## src/rtl/five12_pkg.sv

```systemverilog
`default_nettype none
// ============================================================================
// Module      : five12_pkg
// Description : Shared constants, FSM state encodings and the frame character
//               encoder for the game-state UART reporter.
//               Build macro: TX_PARITY_EN adds the even-parity bit state.
// Revision    : 1.0 - initial release
// ============================================================================
package five12_pkg;

  localparam int CELL_W    = 3;
  localparam int NUM_CELLS = 9;
  localparam int GRID_W    = CELL_W * NUM_CELLS;

  localparam logic [7:0] CHAR_ZERO = 8'h30;  // '0'
  localparam logic [7:0] CHAR_LOSE = 8'h4C;  // 'L'
  localparam logic [7:0] CHAR_PLAY = 8'h50;  // 'P'
  localparam logic [7:0] CHAR_LF   = 8'h0A;  // line feed

  // Per-byte serialiser states
  typedef enum logic [2:0] {
    BYTE_IDLE   = 3'd0,
    BYTE_START  = 3'd1,
    BYTE_DATA   = 3'd2,
    BYTE_STOP   = 3'd3
`ifdef TX_PARITY_EN
    , BYTE_PARITY = 3'd4
`endif
  } byte_state_t;

  // Frame sequencer states
  typedef enum logic [1:0] {
    FRAME_IDLE = 2'd0,
    FRAME_BYTE = 2'd1,
    FRAME_NEXT = 2'd2
  } frame_state_t;

  // Character at position idx of the frame: cells, then status, then LF.
  function automatic logic [7:0] frame_char(input logic [3:0]        idx,
                                            input logic [GRID_W-1:0] g,
                                            input logic              l);
    logic [7:0] c;
    c = CHAR_LF;
    for (int i = 0; i < NUM_CELLS; i++) begin
      if (idx == 4'(i)) begin
        c = CHAR_ZERO + {5'd0, g[i*CELL_W +: CELL_W]};
      end
    end
    if (idx == 4'(NUM_CELLS)) begin
      c = l ? CHAR_LOSE : CHAR_PLAY;
    end
    return c;
  endfunction

endpackage
`default_nettype wire

```

## src/rtl/grid_uart_tx_byte.sv

```systemverilog
`default_nettype none
// ============================================================================
// Module      : uart_byte_tx
// Description : Single-byte UART serialiser, LSB first, idle high. A start
//               pulse while idle loads the byte and drives the start bit on
//               the very next cycle. o_done marks the last stop-bit cycle.
//               Build macro: TX_PARITY_EN inserts an even-parity bit.
// Revision    : 1.0 - initial release
// ============================================================================
module uart_byte_tx
  import five12_pkg::*;
#(
  parameter int CLKS_PER_BIT = 868
) (
  input  logic       clk,
  input  logic       rst,
  input  logic       i_start,
  input  logic [7:0] i_data,
  output logic       o_tx,
  output logic       o_done
);

  localparam int                  c_BAUD_W    = $clog2(CLKS_PER_BIT);
  localparam logic [c_BAUD_W-1:0] c_BAUD_LAST = c_BAUD_W'(CLKS_PER_BIT - 1);

  byte_state_t         r_state;
  byte_state_t         w_state_nxt;
  logic [c_BAUD_W-1:0] r_baud;
  logic [2:0]          r_bit;
  logic [7:0]          r_shift;
  logic                r_tx;
  logic                w_tx_nxt;
  logic                w_done;
  logic                w_bit_end;
`ifdef TX_PARITY_EN
  logic                r_parity;
`endif

  assign w_bit_end = (r_baud == c_BAUD_LAST);

  // State register
  always_ff @(posedge clk) begin
    if (rst) begin
      r_state <= BYTE_IDLE;
    end else begin
      r_state <= w_state_nxt;
    end
  end

  // Next state and next line level; the line value is registered below
  always_comb begin
    w_state_nxt = r_state;
    w_tx_nxt    = r_tx;
    w_done      = 1'b0;
    case (r_state)
      BYTE_IDLE: begin
        w_tx_nxt = 1'b1;
        if (i_start) begin
          w_state_nxt = BYTE_START;
          w_tx_nxt    = 1'b0;
        end
      end
      BYTE_START: begin
        if (w_bit_end) begin
          w_state_nxt = BYTE_DATA;
          w_tx_nxt    = r_shift[0];
        end
      end
      BYTE_DATA: begin
        if (w_bit_end) begin
          if (r_bit == 3'd7) begin
`ifdef TX_PARITY_EN
            w_state_nxt = BYTE_PARITY;
            w_tx_nxt    = r_parity;
`else
            w_state_nxt = BYTE_STOP;
            w_tx_nxt    = 1'b1;
`endif
          end else begin
            // r_shift[0] is the bit on the line now; the next one sits above it
            w_tx_nxt = r_shift[1];
          end
        end
      end
`ifdef TX_PARITY_EN
      BYTE_PARITY: begin
        if (w_bit_end) begin
          w_state_nxt = BYTE_STOP;
          w_tx_nxt    = 1'b1;
        end
      end
`endif
      BYTE_STOP: begin
        if (w_bit_end) begin
          w_state_nxt = BYTE_IDLE;
          w_done      = 1'b1;
        end
      end
      default: begin
        w_state_nxt = BYTE_IDLE;
        w_tx_nxt    = 1'b1;
      end
    endcase
  end

  // Baud counter, bit counter, shift register and the registered line
  always_ff @(posedge clk) begin
    if (rst) begin
      r_tx     <= 1'b1;
      r_baud   <= '0;
      r_bit    <= '0;
      r_shift  <= '0;
`ifdef TX_PARITY_EN
      r_parity <= 1'b0;
`endif
    end else begin
      r_tx <= w_tx_nxt;
      if (r_state == BYTE_IDLE) begin
        r_baud <= '0;
        r_bit  <= '0;
        if (i_start) begin
          r_shift  <= i_data;
`ifdef TX_PARITY_EN
          r_parity <= ^i_data;
`endif
        end
      end else begin
        r_baud <= w_bit_end ? '0 : r_baud + 1'b1;
        if ((r_state == BYTE_DATA) && w_bit_end) begin
          r_bit   <= r_bit + 3'd1;
          r_shift <= {1'b0, r_shift[7:1]};
        end
      end
    end
  end

  assign o_tx   = r_tx;
  assign o_done = w_done;

endmodule
`default_nettype wire

```

## src/rtl/grid_uart_tx.sv

```systemverilog
`default_nettype none
// ============================================================================
// Module      : grid_uart_tx
// Description : Reports the game grid and lose flag to a host as an 11-byte
//               ASCII frame (9 cell digits, 'P'/'L', LF). Keeps a snapshot of
//               the last reported state and re-sends on change or request.
//               Build macro: TX_PARITY_EN (even parity per byte).
// Revision    : 1.0 - initial release
// ============================================================================
module grid_uart_tx
  import five12_pkg::*;
#(
  parameter int CLKS_PER_BIT = 868,
  parameter int NUM_CELLS    = 9
) (
  input  logic        clk,
  input  logic        rst,
  input  logic [26:0] grid,
  input  logic        lose,
  input  logic        send,
  output logic        tx,
  output logic        busy,
  output logic        frame_done
);

  localparam logic [3:0] c_LAST_IDX = 4'(NUM_CELLS + 1);

  frame_state_t r_state;
  frame_state_t w_state_nxt;
  logic [3:0]   r_idx;
  logic [26:0]  r_snap_grid;
  logic         r_snap_lose;
  logic         r_pending;

  logic         w_launch;
  logic         w_last;
  logic         w_changed;
  logic         w_byte_start;
  logic         w_byte_done;
  logic [3:0]   w_next_idx;
  logic [26:0]  w_src_grid;
  logic         w_src_lose;
  logic [7:0]   w_byte_data;
  logic         w_frame_done;

  assign w_launch   = (r_state == FRAME_IDLE) && r_pending;
  assign w_last     = (r_idx == c_LAST_IDX);
  assign w_changed  = (grid != r_snap_grid) || (lose != r_snap_lose);

  // The first byte is launched on the same edge that captures the snapshot,
  // so it is encoded from the live inputs; later bytes use the snapshot.
  assign w_next_idx   = (r_state == FRAME_IDLE) ? 4'd0 : r_idx + 4'd1;
  assign w_src_grid   = w_launch ? grid : r_snap_grid;
  assign w_src_lose   = w_launch ? lose : r_snap_lose;
  assign w_byte_data  = frame_char(w_next_idx, w_src_grid, w_src_lose);
  assign w_byte_start = w_launch || ((r_state == FRAME_NEXT) && !w_last);

  // Frame state register
  always_ff @(posedge clk) begin
    if (rst) begin
      r_state <= FRAME_IDLE;
    end else begin
      r_state <= w_state_nxt;
    end
  end

  // Frame sequencing: one byte at a time, a one-cycle gap between bytes
  always_comb begin
    w_state_nxt  = r_state;
    w_frame_done = 1'b0;
    case (r_state)
      FRAME_IDLE: begin
        if (r_pending) begin
          w_state_nxt = FRAME_BYTE;
        end
      end
      FRAME_BYTE: begin
        if (w_byte_done) begin
          w_state_nxt = FRAME_NEXT;
        end
      end
      FRAME_NEXT: begin
        if (w_last) begin
          w_frame_done = 1'b1;
          w_state_nxt  = FRAME_IDLE;
        end else begin
          w_state_nxt  = FRAME_BYTE;
        end
      end
      default: begin
        w_state_nxt = FRAME_IDLE;
      end
    endcase
  end

  // Snapshot, byte index and pending request; pending starts set so the
  // host sees a frame right after reset
  always_ff @(posedge clk) begin
    if (rst) begin
      r_idx       <= '0;
      r_snap_grid <= '0;
      r_snap_lose <= 1'b0;
      r_pending   <= 1'b1;
    end else if (w_launch) begin
      r_snap_grid <= grid;
      r_snap_lose <= lose;
      r_idx       <= 4'd0;
      r_pending   <= send;
    end else begin
      if (send || ((r_state == FRAME_IDLE) && w_changed)) begin
        r_pending <= 1'b1;
      end
      if ((r_state == FRAME_NEXT) && !w_last) begin
        r_idx <= r_idx + 4'd1;
      end
    end
  end

  uart_byte_tx #(
    .CLKS_PER_BIT (CLKS_PER_BIT)
  ) u_byte_tx (
    .clk     (clk),
    .rst     (rst),
    .i_start (w_byte_start),
    .i_data  (w_byte_data),
    .o_tx    (tx),
    .o_done  (w_byte_done)
  );

  assign busy       = (r_state != FRAME_IDLE);
  assign frame_done = w_frame_done;

endmodule
`default_nettype wire

```

## config.mk

```make
export PLATFORM = asap7
export DESIGN_NAME = grid_uart_tx
export DESIGN_NICKNAME = d
export VERILOG_FILES = /design/src/rtl/five12_pkg.sv /design/src/rtl/grid_uart_tx_byte.sv /design/src/rtl/grid_uart_tx.sv
export SDC_FILE = /design/constraint.sdc
export NUM_CORES = 1
export LEC_CHECK = 0
export ABC_CLOCK_PERIOD_IN_PS = 360
export BUFFER_PORTS_ARGS = -buffer_cell BUFx2_ASAP7_75t_R
export CELL_PAD_IN_SITES_DETAIL_PLACEMENT = 1
export CELL_PAD_IN_SITES_GLOBAL_PLACEMENT = 2
export CORE_MARGIN = 1.2
export CORE_UTILIZATION = 41
export CORNER = TC
export CTS_BUF_LIST = BUFx2_ASAP7_75t_R BUFx4_ASAP7_75t_R BUFx8_ASAP7_75t_R
export CTS_CLUSTER_DIAMETER = 20
export DETAILED_ROUTE_END_ITERATION = 10
export PLACE_DENSITY_LB_ADDON = 0.2
export SYNTH_ARGS = -nofsm -noshare
export SYNTH_HDL_FRONTEND = slang
export SYNTH_HIERARCHICAL = 1
export SYNTH_MINIMUM_KEEP_SIZE = 0
export SYNTH_SLANG_ARGS = --single-unit
```

## constraint.sdc

```tcl
# times in ps, capacitances in fF
create_clock -name clk -period 360 [get_ports clk]
set_clock_uncertainty 20 [all_clocks]
set_input_delay 36 -clock clk [delete_from_list [all_inputs] [get_ports clk]]
set_output_delay 36 -clock clk [all_outputs]
set_load 1 [all_outputs]
```

==> flow_summary.toml, run 1 <==
[die]
coreArea_sq_um = 120
die_w_um = 13.5
initial_core_util = 0.424
row_count = 40
dieArea_sq_um = 183
io_pins = 34
die_height_um = 13.5

[power_and_ir_drop]
leakagePower_nw = 47.5
intPower_mw = 0.339
switching_share = 0.280
clockPowerShare = 0.282
p_seq_frac = 0.486
p_comb_frac = 0.232
p_switching_mw = 0.132
power_density_mw_per_mm2 = 8230
irDropWorstVdd_mv = 4.10

[logic_synthesis]
ys_types = 41
synth_fp_nets = 425
synth.largest_area_cell = "DFFHQNx1"
synth_most_common_cell = "DFFHQNx1"
synth_area_leaders = "DFFHQNx1, OA211x2, XNOR2x2, NAND2x1, AND4x1"
synth_top_area_frac = 0.339
synthArstFlopShare = 0
postSynthAreaPerCell_sq_um = 0.129
yosys-top-cells-count = "DFFHQNx1, INVx1, OA211x2, NAND2x1, OR3x1"
ys_seq_area_frac = 0.339
synth-seq-cells = 59
syn_inst = 394
syn_area_sq_um = 50.7
synthFlopType = "DFFHQNx1"
yosys_warnings = 33

[drt]
avgViaCountPerCell = 6.98
ant_nets = 0
routedWlPerCell_um = 2.06
first_iter_violations = 78
wl_m4_um = 54
drc_errors = 0
drt-m2-wl_um = 502
drt-total-wl_um = 1080
vias = 3667
route.m3.wl_um = 485
drtPass1Iterations = 3

[worst_setup_path]
worstSetupStartpointType = "flop"
cp.arrival_ps = 362
critPathKind = "reg -> reg"
cp-end-kind = "flop"
worst-path-max-fanout = 8
crit_required_ps = 387

[job]
maxCapViolations = 0

[clock_network]
clk_latency_ps = 62
postCtsHoldBufs = 14
cts_setup_buffers = 0
tritoncts = "built"
root_buffer = "BUFx4"
htreeDepth = 3
numCtsBuffers = 9
clk_pin_slew_ps = 20
clk_path_buf_depth = 2
cts_resized = 0
clkSinkCount = 59

[status]
status = "completed"

[final_layout]
antenna_cells = 0
finalNetCount = 473
areaGrowthSynthToFinish_pct = 12.8
drive_gt1_frac = 0.407
final_util = 0.479

[timing]
tns_ps = 0
finalCritPeriodShare = 0.931
hold_violations = 0
finalSetupViolCount = 0
max_slew.worst_pin.slew_ps = 124
min_period_ps = 335
max_slew_margin = 0.611
slew_viol_final = 0
rsz0062_at_grt = "no"
fmax_ghz = 2.98

[global_routing]
m2_usage = 0.190
top_usage_layer = "M2"
grt_max_degree = 41
gr-total-overflow = 0
m4_usage = 0.0192
grt_util_m3 = 0.134
track_usage = 0.0760
first_global_vias = 3607
grt_pass1_wl_um = 1760

[placement]
globalplace.congestion = 0.577
numPortBuffers = 33
hpwlAfterDp_um = 786

[hold_path]
hp-class = "in -> reg"
flip-flops by register name, summed over array words and instances (netlist names):
| name | cells |
|---|---|
| u_byte_tx/r_bit | 3 |
| u_byte_tx/o_tx | 1 |
| u_byte_tx/r_baud | 10 |
| u_byte_tx/r_state | 2 |
| r_pending | 1 |
| r_snap_grid | 27 |
| r_snap_lose | 1 |
| u_byte_tx/r_shift | 8 |
| r_state | 2 |
| r_idx | 4 |
layout by cell type, fill, tap and decap left out, types with 3 or more instances in the layout:
cell type	n
DFFHQNx1	59
BUFx2	48
INVx1	38
OA211x2	37
NAND2x1	29
OR3x1	27
AND4x1	24
XNOR2x2	24
AND2x2	19
AND3x1	18
NOR2x1	13
OR4x1	13
BUFx3	12
BUFx4	9
AO21x1	8
AOI211x1	8
OA21x2	6
OR2x2	5
AO22x1	5
INVx2	4
XNOR2x1	4
OR5x1	3
AND3x2	3
AO32x1	3
worst paths after layout:
kind	slack (ps)	start	cells past startpoint	end
setup / recovery	25	r_idx[1]	8	u_byte_tx/r_shift[4]
hold / removal	4	grid[25]	3	r_snap_grid[25]
setup reg to reg	25	r_idx[1]	8	u_byte_tx/r_shift[4]
hold reg to reg	37	u_byte_tx/r_shift[6]	1	u_byte_tx/r_shift[6]
kinds of logic after synthesis:
kind of cell / count (synthesis) / share of synthesized area
and+or+nand+nor: 163 / 0.304
AOI/OAI and AO/OA: 77 / 0.186
buffers and inverters: 64 / 0.0744
DFF: 59 / 0.339
xor gates and xnor gates: 30 / 0.0960
other: 1 / 0.000862
per-stage QoR:
stage | cells | area [sq um] | setup WS [ps] | total power, mW | hold slack (ps)
3_5_place_dp | 496 | 54.7 | 26.1 | 0.342 | 37.4
4_1_cts | 524 | 57.2 | 23.6 | 0.474 | 1.49
2_1_floorplan | 394 | 50.7 | 10.9 | 0.324 | 13.3
3_3_place_gp | 496 | 54.7 | 30.0 | 0.341 | 37.4
5_1_grt | 525 | 57.2 | 10.1 | 0.488 | 0.376
6_report | 525 | 57.2 | 24.9 | 0.471 | 4.19
metal layers:
metal / vias up / share of wire
M1: 1491 / -
M2: 2012 / 0.46
M3: 136 / 0.45
M4: 28 / 0.050
M5: 0 / 0.034
M6: 0 / 0
M7: - / 0
power by group through the flow:
| stage | Clock [mW] | Sequential [mW] | Combinational (mW) |
|---|---|---|---|
| floorplan | 0 | 0.233 | 0.0907 |
| global placement | 0 | 0.236 | 0.105 |
| detailed placement | 0 | 0.236 | 0.106 |
| CTS | 0.136 | 0.229 | 0.110 |
| global route | 0.143 | 0.230 | 0.115 |
| finish | 0.133 | 0.229 | 0.109 |
layout make-up:
cell class / count / area, sq um
clock inverter: 3 / 0.175
inverter: 40 / 1.79
clock buffer: 11 / 1.27
fill: 809 / 62.3
tie: 1 / 0.0437
timing repair buffer: 61 / 4.69
sequential: 59 / 17.2
multi-input combinational: 270 / 29.7
tap: 80 / 2.33
worst max-delay path, stage by stage (launching register included):
cell      delay [ps]
DFFHQNx1          75
INVx2             21
AND2x2            25
AO21x1            30
NAND2x2           13
AND2x2            26
AO32x1            47
OA211x2           47
AOI211x1          15
Note: power is estimated with default switching activity, not from simulation.
==> run 2, diff against run 1 <==
--- a/config.mk
+++ b/config.mk
@@ -10,12 +10,13 @@
 export CELL_PAD_IN_SITES_DETAIL_PLACEMENT = 1
 export CELL_PAD_IN_SITES_GLOBAL_PLACEMENT = 2
 export CORE_MARGIN = 1.2
-export CORE_UTILIZATION = 41
+export CORE_UTILIZATION = 40
 export CORNER = TC
-export CTS_BUF_LIST = BUFx2_ASAP7_75t_R BUFx4_ASAP7_75t_R BUFx8_ASAP7_75t_R
+export CTS_BUF_LIST = BUFx4_ASAP7_75t_R BUFx8_ASAP7_75t_R BUFx16f_ASAP7_75t_R
 export CTS_CLUSTER_DIAMETER = 20
 export DETAILED_ROUTE_END_ITERATION = 10
 export PLACE_DENSITY_LB_ADDON = 0.2
+export SLEW_MARGIN = 20
 export SYNTH_ARGS = -nofsm -noshare
 export SYNTH_HDL_FRONTEND = slang
 export SYNTH_HIERARCHICAL = 1
==> flow_summary.toml, run 2 (synthesis results as in run 1) <==
[drt]
vias = 3672
drc_errors = 0
routedWlPerCell_um = 2.08
drt-total-wl_um = 1100
ant_nets = 0
avgViaCountPerCell = 6.97
drtPass1Iterations = 3
first_iter_violations = 105

[final_layout]
areaGrowthSynthToFinish_pct = 13.0
reg_top3 = "r_snap_grid: 27 flops, u_byte_tx/r_baud: 10 flops, u_byte_tx/r_shift: 8 flops"
drive_gt1_frac = 0.407
regMostFlops = "r_snap_grid"
final_cell_mix = "DFFHQNx1, BUFx2, INVx1, OA211x2, NAND2x1"
largest_reg_flops = 27
n_fill_cell = 831
antenna_cells = 0
final_common_cell = "DFFHQNx1"
finalNetCount = 471

[hold_path]
hp-class = "in -> reg"
whs_path_depth = 3
hold_start = "grid[25]"
min_to = "r_snap_grid[25]"

[clock_network]
cts_setup_buffers = 0
root_buffer = "BUFx4"
clk_pin_slew_ps = 20
clk_path_buf_depth = 2
numCtsBuffers = 9
tritoncts = "built"
clk_latency_ps = 61
htreeDepth = 3
clkSinkCount = 59

[timing]
tns_ps = 0
hold_violations = 0
finalCritPeriodShare = 0.935
slew_viol_final = 0
rsz0062_at_grt = "no"
fmax_ghz = 2.97
hold_slack_ps = 4.69
max_slew_margin = 0.640
max_slew.worst_pin.slew_ps = 115
finalSetupViolCount = 0
min_period_ps = 337

[global_routing]
grt_util_m3 = 0.141
track_usage = 0.0760
grt_pass1_wl_um = 1780
m4_usage = 0.0182
top_usage_layer = "M2"
grt_max_degree = 41
gr-total-overflow = 0
m2_usage = 0.184
first_global_vias = 3640

[die]
io_pins = 34
row_count = 41
coreArea_sq_um = 124
initial_core_util = 0.410
die_w_um = 13.7
die_height_um = 13.7
dieArea_sq_um = 187

[worst_setup_path]
reg2reg_from = "r_idx[1]"
cp.arrival_ps = 364
rr_worst_depth = 8
cp-end-kind = "flop"
crit_required_ps = 387
reg2reg_to = "u_byte_tx/r_shift[2]"
critPathKind = "reg -> reg"
r2r_slack_ps = 23
worst-path-max-fanout = 8
worstSetupStartpointType = "flop"

[power_and_ir_drop]
irDropWorstVdd_mv = 3.34
power_density_mw_per_mm2 = 8420
leakagePower_nw = 47.4

[job]
maxCapViolations = 0

[placement]
globalplace.congestion = 0.548
hpwlAfterDp_um = 805
numPortBuffers = 33

[status]
status = "completed"
run 2: where the power goes:
group	switching [mW]	total [mW]	internal, mW	leakage [nW]
logic	0.0494	0.109	0.0593	32.2
registers	0.0145	0.229	0.214	13.2
clock network	0.0701	0.145	0.0751	1.92
total	0.134	0.482	0.348	47.4
run 2: repair_timing:
item | in CTS | in global routing
endpoints found under the setup margin | 0 | 0
resized for setup | 0 | 0
hold endpoints to repair | 20 | 0
hold buffers | 14 | 0
run 2: worst max-delay path: stages, from the launching register on:
cell      delay, ps
DFFHQNx1         76
INVx2            21
AND2x2           25
AO21x1           30
NAND2x2          13
AND2x2           26
AO32x1           48
OA211x2          48
AOI211x1         15
run 2: worst max-delay path by stage:
stage | startpoint | to | slack, ps | depth (start not counted)
after floorplan | r_state[0] | u_byte_tx/r_shift[0] | 11 | 10
after global placement | r_idx[1] | u_byte_tx/r_shift[5] | 29 | 8
after detailed placement | r_idx[1] | u_byte_tx/r_shift[6] | 24 | 8
after CTS | r_idx[1] | u_byte_tx/r_shift[2] | 23 | 8
after global routing | r_idx[1] | u_byte_tx/r_shift[6] | 12 | 8
final | r_idx[1] | u_byte_tx/r_shift[2] | 23 | 8
run 2: final cells by class:
type	count	area (sq um)	share of cell area
clock buffer	14	1.50	0.0262
multi-input combinational	270	29.7	0.518
timing repair buffer	59	4.53	0.0791
inverter	40	1.79	0.0313
tap	82	2.39	0.0417
clock inverter	2	0.131	0.00229
tie	1	0.0437	0.000763
sequential	59	17.2	0.300
run 2: metal layers:
layer,vias to the layer above,routed length [um]
M1,1491,-
M2,2022,508
M3,129,502
M4,30,55
M5,0,32
M6,0,0
M7,-,0
run 2: metrics by stage:
stage | util | setup slack (ps) | std cells | power [mW] | area [sq um]
2_1_floorplan | - | 10.9 | 394 | 0.324 | 50.7
3_3_place_gp | 0.442 | 29.4 | 497 | 0.342 | 54.7
3_5_place_dp | 0.442 | 24.5 | 497 | 0.342 | 54.7
4_1_cts | 0.463 | 23.3 | 527 | 0.486 | 57.3
5_1_grt | 0.463 | 11.7 | 527 | 0.500 | 57.3
6_report | 0.463 | 23.5 | 527 | 0.482 | 57.3
